--- src/rtl/data_mem_arbiter.sv ---
// rtl/data_mem_arbiter.sv - two-port arbiter sharing the single-ported data memory
module data_mem_arbiter #(
  parameter bit FIXED_PRIO = 1'b0
) (
  input  logic        clk,
  input  logic        rst_n,
  input  logic        a_req,
  input  logic        a_we,
  input  logic [31:0] a_addr,
  input  logic [31:0] a_wdata,
  input  logic [3:0]  a_sign_mask,
  output logic        a_ready,
  output logic [31:0] a_rdata,
  input  logic        b_req,
  input  logic        b_we,
  input  logic [31:0] b_addr,
  input  logic [31:0] b_wdata,
  input  logic [3:0]  b_sign_mask,
  output logic        b_ready,
  output logic [31:0] b_rdata,
  output logic [31:0] mem_addr,
  output logic [31:0] mem_write_data,
  output logic        mem_memwrite,
  output logic        mem_memread,
  output logic [3:0]  mem_sign_mask,
  input  logic [31:0] mem_read_data,
  input  logic        mem_stall
);

  localparam logic [1:0] ST_IDLE  = 2'd0;
  localparam logic [1:0] ST_ISSUE = 2'd1;
  localparam logic [1:0] ST_WAIT  = 2'd2;

  logic [1:0]  state;
  logic        owner;       // 0 = port A, 1 = port B
  logic        last_grant;  // 0 = port A, 1 = port B
  logic        we_q;
  logic [31:0] addr_q;
  logic [31:0] wdata_q;
  logic [3:0]  mask_q;

  logic a_elig;
  logic b_elig;
  logic grant;
  logic grant_b;

  // Eligibility and winner selection; a port in its ready cycle is still
  // showing the old request, so it is masked out for that cycle.
  always_comb begin
    a_elig  = a_req & ~a_ready;
    b_elig  = b_req & ~b_ready;
    grant   = (state == ST_IDLE) & ~mem_stall & (a_elig | b_elig);
    grant_b = b_elig;
    if (a_elig && b_elig) begin
      grant_b = FIXED_PRIO ? 1'b0 : ~last_grant;
    end
  end

  // Access sequencer and grant latch; the latched request stays put until IDLE.
  always_ff @(posedge clk or negedge rst_n) begin
    if (!rst_n) begin
      state      <= ST_IDLE;
      owner      <= 1'b0;
      last_grant <= 1'b1;
      we_q       <= 1'b0;
      addr_q     <= 32'd0;
      wdata_q    <= 32'd0;
      mask_q     <= 4'd0;
    end else begin
      case (state)
        ST_IDLE: begin
          if (grant) begin
            state      <= ST_ISSUE;
            owner      <= grant_b;
            last_grant <= grant_b;
            we_q       <= grant_b ? b_we        : a_we;
            addr_q     <= grant_b ? b_addr      : a_addr;
            wdata_q    <= grant_b ? b_wdata     : a_wdata;
            mask_q     <= grant_b ? b_sign_mask : a_sign_mask;
          end
        end
        ST_ISSUE: state <= ST_WAIT;
        ST_WAIT: begin
          if (!mem_stall) begin
            state <= ST_IDLE;
          end
        end
        default: state <= ST_IDLE;
      endcase
    end
  end

  // Completion: capture read data for the owner and pulse its ready for one cycle.
  always_ff @(posedge clk or negedge rst_n) begin
    if (!rst_n) begin
      a_ready <= 1'b0;
      b_ready <= 1'b0;
      a_rdata <= 32'd0;
      b_rdata <= 32'd0;
    end else begin
      a_ready <= 1'b0;
      b_ready <= 1'b0;
      if (state == ST_WAIT && !mem_stall) begin
        if (owner) begin
          b_ready <= 1'b1;
          if (!we_q) begin
            b_rdata <= mem_read_data;
          end
        end else begin
          a_ready <= 1'b1;
          if (!we_q) begin
            a_rdata <= mem_read_data;
          end
        end
      end
    end
  end

  assign mem_addr       = addr_q;
  assign mem_write_data = wdata_q;
  assign mem_sign_mask  = mask_q;
  assign mem_memread    = (state == ST_ISSUE) & ~we_q;
  assign mem_memwrite   = (state == ST_ISSUE) & we_q;

endmodule
--- config.mk ---
export PLATFORM = ihp-sg13g2
export DESIGN_NAME = data_mem_arbiter
export DESIGN_NICKNAME = d
export VERILOG_FILES = /design/src/rtl/data_mem_arbiter.sv
export SDC_FILE = /design/constraint.sdc
export NUM_CORES = 1
export LEC_CHECK = 0
export BUFFER_PORTS_ARGS = -buffer_cell sg13g2_buf_4
export CORE_MARGIN = 35
export CORE_UTILIZATION = 52
export CTS_BUF_LIST = sg13g2_buf_4
export DETAILED_ROUTE_END_ITERATION = 10
export GPL_TIMING_DRIVEN = 0
export HOLD_SLACK_MARGIN = 0.03
export PLACE_DENSITY_LB_ADDON = 0.2
export SLEW_MARGIN = 20
export SYNTH_ARGS = -nofsm -noshare
export SYNTH_HDL_FRONTEND = slang
export SYNTH_SLANG_ARGS = --single-unit
export TNS_END_PERCENT = 20
--- constraint.sdc ---
create_clock -name clk -period 1.95 [get_ports clk]
set_clock_uncertainty 0.05 [all_clocks]
set_input_delay 0.0975 -clock clk [delete_from_list [all_inputs] [get_ports clk]]
set_output_delay 0.0975 -clock clk [all_outputs]
set_load 0.02 [all_outputs]
==> flow_metrics.tcl, run 1 <==
set metrics [dict create \
    cts_htree_levels 5 \
    synth_cell_types 24 \
    syn_nets 641 \
    grt_start_max_net_pins 17 \
    clock-sinks 139 \
    endpoint_type "sequential cell input" \
    ios 311 \
    antenna_found_initial 0 \
    cts_root_buffer "buf_4" \
    gp_congestion 0.628 \
    avgSynthCellArea_um2 22.1 \
    dp.final_hpwl_um 30000 \
    haltStage "5_1_grt" \
    outcome "stopped before the end" \
    clk_path_buf_depth 3 \
    cts_buffers 49 \
    placement.io_buffers 310 \
    synth-seq-cells 139 \
    tool.error "[ERROR DPL-0033] detailed placement checks failed during check placement." \
    syn-cell-area_mm2 0.0103 \
    die_h_um 211 \
    synth-warning-count 1 \
    dieWidth_um 211 \
    row_count 36 \
    synth_cells 466 \
    synth_seq_area_share_pct 66.0 \
    initial_core_util_pct 53.9 \
    crit_endpoint "mem_write_data[7]$_DFFE_PN0P_/D" \
    holdBufCountCts 173 \
    cts_setup_buffers 0 \
    place_ws_ns 0.364 \
    cts_resized 0 \
]
[logic make-up after synthesis]
family | share of synthesized area [%]
AO/OA/AOI/OAI | 13.7
buffers and inverters | 7.07
flip-flops | 66.0
multiplexers | 11.3
AND/OR/NAND/NOR | 1.87
[Yosys cell counts]
master	instances	area, um2
nor3_2	1	16.3
buf_4	4	58.1
nor4_2	1	21.8
a21oi_1	1	9.07
mux2_2	2	39.9
o21ai_1	71	644
nand2_1	1	7.26
and3_1	1	12.7
and2_1	1	9.07
buf_1	16	116
a22oi_1	69	749
dfrbpq_1	139	6810
a21o_1	1	12.7
nor3_1	2	18.1
mux2_1	62	1120
nand3b_1	1	12.7
buf_2	7	63.5
nand2b_1	1	9.07
nand3_1	2	18.1
nor2b_1	4	36.3
inv_1	73	397
buf_8	4	94.3
or4_2	1	16.3
nand2b_2	1	14.5
[stage by stage]
stage | instance area (um2) | std cells
after global placement | 14800 | 776
after detailed placement | 15200 | 826
after CTS | 18800 | 1059
after floorplan | 10300 | 466
==> run 2, diff against run 1 <==
- CORE_UTILIZATION: 52 -> 40
- CTS_BUF_LIST: sg13g2_buf_4 -> default
- HOLD_SLACK_MARGIN: 0.03 -> default
- PLACE_DENSITY_LB_ADDON: 0.2 -> 0.15
==> run 2 against run 1 <==
Against the previous run:
- the flow now finishes, with violations (max-fanout violations)
- area after synthesis unchanged
- synthesized cell count is the same
==> flow_metrics.tcl, run 2 <==
set metrics [dict create \
    avgViaCountPerCell 5.82 \
    syn_nets 641 \
    dp_cells 827 \
    synth_seq_area_share_pct 66.0 \
    gp_congestion 0.613 \
    multi_input_area_mm2 0.00277 \
    fin_cells 1060 \
    cts_tree "built" \
    cts_root_buffer "buf_8" \
    clk_latency_ns 0.37 \
    synthFlopType "dfrbpq_1" \
    seq_power_share_pct 42.5 \
    route.metal3.wl_um 16900 \
    wl_per_cell_um 39.3 \
    cp-start-kind "input port" \
    finalHoldViolations 0 \
    yosys-top-cells-area "dfrbpq_1 (66%), mux2_1 (11%), a22oi_1 (7.3%), o21ai_1 (6.2%), inv_1 (3.9%)" \
    grt_start_max_net_pins 17 \
    synthTopCellsByCount "dfrbpq_1 (139), inv_1 (73), o21ai_1 (71)" \
    layout-drive-gt1-share_pct 35.8 \
    cellPowerDensity_mw_per_mm2 751 \
    holdBufCountCts 173 \
    cap_violations 0 \
    setup_slack_ns 0.0835 \
    p_leak_nw 593 \
    setup_viol 0 \
    cts_htree_levels 5 \
    yosysMostFrequentCell "dfrbpq_1" \
    fp.coreArea_mm2 0.0248 \
    slew_headroom_pct 81.9 \
    vias 6172 \
    antenna_found_initial 0 \
    placement.io_buffers 310 \
    outcome "finished with violations" \
    ant_nets 0 \
    postRouteWirelength_um 41700 \
    synth-seq-cells 139 \
    ios 311 \
    dp.final_hpwl_um 30200 \
    clock-sinks 139 \
    min_delay_path_depth 4 \
    drc 0 \
    path_class "in -> reg" \
    internal_power_mw 10.9 \
    initial_core_util_pct 41.5 \
    die_h_um 231 \
    p_switching_mw 3.76 \
    dieWidth_um 231 \
    cts.clk_slew.worst_paths_ns 0.03 \
    grt_util_all_layers_pct 10.1 \
    syn-cell-area_mm2 0.0103 \
    wl_metal4_um 1900 \
    drt_iter0_markers 430 \
    cp_max_fo 8 \
    yosysTopAreaCellShare_pct 66.0 \
    grt_pass1_vias 6501 \
    cp.required_ns 2.14 \
    cts_buffers 49 \
    fillCellCount 826 \
    taps 0 \
    synth_area_leader_cell "dfrbpq_1" \
    areaGrowthSynthToFinish_pct 89.8 \
    fmax_ghz 0.536 \
    power_frac_comb_pct 33.7 \
    register_area_mm2 0.00681 \
    synth_cells 466 \
    synth-warning-count 1 \
    final_common_cell "buf_4" \
    row_count 41 \
    antennaDiodeCount 0 \
    period_share_pct 95.7 \
    min_period_ns 1.87 \
    p_clk_share_pct 23.8 \
    netSwitchingFraction_pct 25.6 \
    first_pass_iters 4 \
    place_ws_ns 0.321 \
    tightest_slew_ns 0.453 \
    cts_resized 0 \
    grt_overflow 0 \
    rsz0062_at_grt "no" \
    min_path_type "in -> reg" \
    dieArea_mm2 0.0532 \
    drt-metal2-wl_um 22800 \
    drv_fanout 1 \
    clk_path_buf_depth 3 \
    reg2regPathDepth 9 \
    avgSynthCellArea_um2 22.1 \
    failed_checks "max-fanout violations" \
    nets 1226 \
    finalSetupTns_ns 0 \
    highest_layer "Metal5" \
    cp-end-kind "flip-flop" \
    layout_common_cells "buf_4 (314), dlygate4sd3_1 (173), dfrbpq_1 (139)" \
    peakVddDrop_mv 12.3 \
    grt_pass1_wl_um 58500 \
    cts_setup_buffers 0 \
    critPathArrivalTime_ns 2.06 \
    synth_cell_types 24 \
    report.power.total_mw 14.7 \
    drv_slew 0 \
]
-- run 2: final cells by class --
cell class,count,share of cell area [%]
buffer,31,1.70
clock buffer,49,7.69
timing repair buffer,534,39.3
sequential,139,34.8
clock inverter,11,0.306
inverter,73,2.03
multi-input combinational,223,14.2
-- run 2: final timing paths --
path | startpoint | to | slack (ns)
max | a_req | mem_sign_mask[3] | 0.08
min | b_req | last_grant | 0.05
max reg2reg | state[1] | mem_write_data[18] | 0.11
min reg2reg | owner | a_ready | 0.23
max in group asynchronous | rst_n | b_rdata[27] | 0.78
min in group asynchronous | rst_n | mem_addr[4] | 0.38
-- run 2: metal layers --
layer / global-route usage [%] / vias to the layer above
Metal4: 0.689 / 2
Metal1: - / 2929
Metal3: 14.8 / 205
Metal2: 26.0 / 3036
Metal5: 0 / -
-- run 2: cells by family after synthesis --
kind of cell,Yosys count,synth area share (%)
multiplexers,64,11.3
AO/OA/AOI/OAI,142,13.7
flip-flops,139,66.0
AND/OR/NAND/NOR,17,1.87
buffers and inverters,104,7.07
-- run 2: critical path, stage by stage --
cell,delay [ns]
dlygate4sd3_1,0.37
buf_4,0.10
nor2b_1,0.18
nand2_1,0.10
nand3_1,0.06
buf_1,0.22
buf_1,0.17
buf_1,0.23
o21ai_1,0.12
dlygate4sd3_1,0.42
-- run 2: power by group through the flow --
stage,logic [mW],clock network (mW),registers [mW]
final,4.96,3.50,6.24
after global routing,5.23,3.65,6.35
after CTS,4.87,3.50,6.21
after detailed placement,4.02,0,6.22
after global placement,3.90,0,6.18
after floorplan,0.979,0,6.81
-- run 2: metrics by stage --
step / hold slack (ns) / utilization (%) / area, um2
after detailed placement: 0.214 / 61.1 / 15200
after CTS: 0.0334 / 78.8 / 19600
final: 0.0514 / 78.8 / 19600
after global routing: 0.0516 / 78.8 / 19600
after floorplan: 0.106 / - / 10300
after global placement: 0.212 / 59.6 / 14800
No activity file was read; power rests on OpenSTA's default activity.
==> run 3, diff against run 2 <==
- clock period: 1.95 -> 1.6 ns (I/O delays scaled with it)
==> run 3 against run 2 <==
Against the previous run:
- the run still ends with max-fanout violations unresolved
- routed wire length is 2.7% higher
- sequential power is 22% higher
- final cell count is 0.28% higher
- clock power is 22% higher
- clock-buffer cell count stayed put
- worst hold slack worse by 0.0056 ns
- critical path type is now reg -> reg
- global-route usage is 0.25 points higher
- die area stayed put
- via count is 1.7% higher
- final area is 0.31% higher
- critical path depth is 2 lower
==> flow_metrics.tcl, run 3 (synthesized netlist as in run 2, its figures left out) <==
set metrics [dict create \
    dieWidth_um 231 \
    first_pass_iters 4 \
    layout_common_cells "buf_4 (316), dlygate4sd3_1 (173), dfrbpq_1 (139)" \
    fp.coreArea_mm2 0.0248 \
    drt_iter0_markers 472 \
    clk_path_buf_depth 3 \
    register_area_mm2 0.00681 \
    ios 311 \
    report.power.total_mw 17.3 \
    finalHoldViolations 0 \
    nets 1229 \
    layout-drive-gt1-share_pct 36.3 \
    crit_path_max_incr_delay_ns 0.39 \
    initial_core_util_pct 41.5 \
    postLayoutCoreUtil_pct 79.0 \
    grt_util_all_layers_pct 10.3 \
    rsz0062_at_grt "no" \
    path_class "reg -> reg" \
    antennaDiodeCount 0 \
    grt_pass1_vias 6610 \
    fillCellCount 785 \
    cp-end-kind "flip-flop" \
    cts_buffers 49 \
    antenna_found_initial 0 \
    die_h_um 231 \
    cellPowerDensity_mw_per_mm2 882 \
    cts_root_buffer "buf_8" \
    failed_checks "max-fanout violations" \
    gp_congestion 0.613 \
    clock-sinks 139 \
    critPathArrivalTime_ns 1.70 \
    slowest_stage "dlygate4sd3_1" \
    grt_overflow 0 \
    min_period_ns 1.50 \
    grt_start_max_net_pins 17 \
    setup_viol 0 \
    drc 0 \
    cts_htree_levels 5 \
    min_delay_path_depth 4 \
    clk_latency_ns 0.37 \
    dieArea_mm2 0.0532 \
    crit_family "buffers and inverters" \
    grt_pass1_wl_um 59800 \
    dp.final_hpwl_um 30200 \
    drv_slew 0 \
    tightest_slew_ns 0.266 \
    crit_cells 8 \
    period_share_pct 93.8 \
    row_count 41 \
    cts.clk_slew.worst_paths_ns 0.03 \
    multi_input_area_mm2 0.00278 \
    slew_headroom_pct 89.4 \
    outcome "finished with violations" \
    avgViaCountPerCell 5.91 \
    cp.required_ns 1.80 \
    dp_cells 827 \
    final_common_cell "buf_4" \
    areaGrowthSynthToFinish_pct 90.4 \
    placement.io_buffers 310 \
    reg2regPathDepth 8 \
    min_path_type "in -> reg" \
    drv_fanout 1 \
    taps 0 \
    p_leak_nw 599 \
    cp-start-kind "flip-flop" \
    worstPathCellList "nor3_2, and3_1, buf_4, buf_8, buf_2, a22oi_1, o21ai_1, dlygate4sd3_1" \
    peakVddDrop_mv 8.29 \
    cts_tree "built" \
    cap_violations 0 \
    ant_nets 0 \
    vias 6280 \
    cp_max_fo 8 \
    fin_cells 1063 \
    cp_num_buf_inv 4 \
    fmax_ghz 0.667 \
    postRouteWirelength_um 42800 \
    wl_per_cell_um 40.3 \
]
==> run 3: cell types whose count changed in the layout (fill, tap and decap cells not counted) <==
cell,delta
nor2b_2,+1
buf_2,+2
buf_8,+1
buf_1,-2
buf_4,+2
nor2b_1,-1
==> run 3: stage by stage <==
step                      TNS (ns)  setup WS, ns  cell area (um2)  hold slack, ns
final                            0        0.0999            19600          0.0458
after global routing             0        0.0112            19600          0.0328
after CTS                        0        0.0228            19600          0.0159
after detailed placement    -0.126       -0.0285            15200           0.197
after global placement           0         0.324            14800           0.195
after floorplan                  0         0.506            10300          0.0887
==> run 3: per-layer routing <==
metal / up-vias / global-route usage (%) / routed length (um)
Metal1: 2938 / - / -
Metal2: 3097 / 26.9 / 23300
Metal3: 245 / 14.9 / 17300
Metal4: 0 / 0.847 / 2210
Metal5: - / 0 / 0
==> run 3: power breakdown <==
part / internal (mW) / total [mW] / switching [mW]
Clock: 2.98 / 4.27 / 1.29
Combinational: 2.83 / 5.43 / 2.60
Sequential: 6.94 / 7.61 / 0.678
==> run 3: area by class of cell <==
class                           instances  area share, %
Timing Repair Buffer                  538           39.5
Sequential cell                       139           34.7
Multi-Input combinational cell        223           14.1
Clock buffer                           49           7.66
Inverter                               73           2.02
Buffer                                 30           1.69
Clock inverter                         11          0.305
==> run 3: final timing paths <==
| kind | start | to | slack, ns |
|---|---|---|---|
| worst max register to register | state[1] | mem_addr[0] | 0.1 |
| worst min-delay path | b_req | last_grant | 0.05 |
| worst max-delay path | state[1] | mem_addr[0] | 0.1 |
| min in group asynchronous | rst_n | mem_addr[4] | 0.36 |
| max in group asynchronous | rst_n | a_rdata[27] | 0.45 |
| worst min register to register | owner | a_ready | 0.23 |
==> run 3: worst min-delay path, stage by stage <==
cell and delay, ns:
buf_4 0.06, nor2b_1 0.10, a21oi_1 0.10, nand2b_1 0.07
==> run 3: repair_timing <==
item / CTS / global route
pin swaps: 0 / 3
hold buffers: 173 / 0
cloned: 0 / 0
setup endpoints to repair: 8 / 31
setup buffers: 0 / 4
resized for setup: 1 / 4
hold endpoints to repair: 139 / 0
==> run 4, diff against run 3 <==
- RECOVER_POWER: default -> 100
==> run 4 against run 3 <==
Against the previous run:
- the flow still finishes with violations (max-fanout violations)
- highest routed layer unchanged
- largest cell class unchanged
- die area stayed put
- via count rose by 0.40%
- non-clock buffer count unchanged
==> flow_metrics.tcl, run 4 (synthesized netlist as in run 2, its figures left out) <==
set metrics [dict create \
    outcome "finished with violations" \
    postRouteWirelength_um 42700 \
    die_h_um 231 \
    drt_iter0_markers 470 \
    cp_num_buf_inv 6 \
    setup_viol 0 \
    first_pass_iters 5 \
    setup_slack_ns 0.0968 \
    vias 6305 \
    cp_max_fo 8 \
    r2r_start "state[1]" \
    hold-worst-slack_ns 0.0410 \
    rrSetupSlack_ns 0.11 \
    cellPowerDensity_mw_per_mm2 874 \
    cp.required_ns 1.80 \
    min_path_type "in -> reg" \
    nets 1229 \
    dieArea_mm2 0.0532 \
    wl_per_cell_um 40.2 \
    fmax_ghz 0.665 \
    row_count 41 \
    antenna_found_initial 0 \
    crit_family "buffers and inverters" \
    min_period_ns 1.50 \
    clk_path_buf_depth 3 \
    tightest_slew_ns 0.269 \
    cp-end-kind "flip-flop" \
    path_class "in -> reg" \
    cts_root_buffer "buf_8" \
    clock-sinks 139 \
    rsz0062_at_grt "no" \
    taps 0 \
    grt_start_max_net_pins 17 \
    worstPathCellList "dlygate4sd3_1, buf_4, nor2b_2, and3_1, buf_4, buf_8, buf_2, a22oi_1, o21ai_1, dlygate4sd3_1" \
    gp_congestion 0.613 \
    layout-drive-gt1-share_pct 22.2 \
    grt_overflow 0 \
    failed_checks "max-fanout violations" \
    slowest_stage "dlygate4sd3_1" \
    areaGrowthSynthToFinish_pct 79.9 \
    cap_violations 0 \
    initial_core_util_pct 41.5 \
    hp-start "b_req" \
    critPathArrivalTime_ns 1.70 \
    dieWidth_um 231 \
    dp.final_hpwl_um 30200 \
    min_delay_path_depth 4 \
    drv_slew 0 \
    cts_htree_levels 5 \
    crit_path_max_incr_delay_ns 0.39 \
    drc 0 \
    reg2regPathDepth 8 \
    layout_common_cells "buf_1 (213), buf_4 (176), dlygate4sd3_1 (173)" \
    avgViaCountPerCell 5.93 \
    grt_pass1_vias 6610 \
    place_ws_ns -0.0285 \
    cts_buffers 49 \
    final_common_cell "buf_1" \
    whs_endpoint "last_grant" \
    peakVddDrop_mv 13.5 \
    cts_tree "built" \
    cts.clk_slew.worst_paths_ns 0.03 \
    placement.io_buffers 310 \
    ant_nets 0 \
    r2r-end "mem_addr[0]" \
    clk_latency_ns 0.37 \
    fp.coreArea_mm2 0.0248 \
    cp-start-kind "input port" \
    antennaDiodeCount 0 \
    crit_cells 10 \
    grt_util_all_layers_pct 10.3 \
    finalHoldViolations 0 \
    period_share_pct 93.9 \
    grt_pass1_wl_um 59800 \
    ios 311 \
    drv_fanout 1 \
    slew_headroom_pct 89.3 \
    p_leak_nw 626 \
]
## run 4: changes by cell type in the layout (fill, tap and decap cells not counted)
cell,delta
buf_1,+148
buf_2,-6
buf_4,-140
buf_8,-2
nand2b_1,+1
nand2b_2,-1
nor4_1,+1
nor4_2,-1
## run 4: how the worst max path moves through the flow
stage                         endpoint  slack, ns      from
finish                     mem_addr[0]        0.1     a_req
global route        mem_write_data[21]       0.02  state[1]
CTS                 mem_write_data[28]       0.02  state[1]
detailed placement  mem_write_data[21]      -0.03  state[1]
global placement            a_rdata[3]       0.32  state[0]
floorplan                  a_rdata[10]       0.51  state[0]
## run 4: metal layers
metal	GRT usage [%]	wire length, um	vias to the layer above	part of all wire [%]
Metal5	0	0	-	0
Metal4	0.847	2680	0	6.3
Metal3	14.9	17100	280	40
Metal2	26.9	22900	3087	54
Metal1	-	-	2938	-
## run 4: stage by stage
step                area, um2  power [mW]  TNS [ns]  utilization [%]  instances
finish                  18600        16.2         0             74.7       1063
global route            18600        16.8         0             74.7       1063
CTS                     19600        17.1         0             78.8       1060
detailed placement      15200        12.5    -0.126             61.1        827
global placement        14800        12.3         0             59.6        776
floorplan               10300        9.49         0                -        466
## run 4: timing repair
item                       in CTS  in global routing
gates resized for setup         1                  4
pin swaps                       0                  3
setup endpoints to repair       8                 31
hold buffers                  173                  0
setup buffers                   0                  4
hold endpoints to repair      139                  0
## run 4: power breakdown
part           switching (mW)  internal, mW
clock network            1.28          2.98
registers               0.590          6.93
logic                    2.59          1.85
## run 4: tightest hold or removal path: stages
cell and delay [ns]:
buf_4 0.06, nor2b_1 0.10, a21oi_1 0.09, nand2b_1 0.07
## run 4: layout make-up
type	count	area (um2)
Sequential cell	139	6810
Timing Repair Buffer	538	6760
Fill cell	913	6290
Multi-Input combinational cell	223	2760
Clock buffer	49	1500
Inverter	73	397
Buffer	30	269
Clock inverter	11	59.9
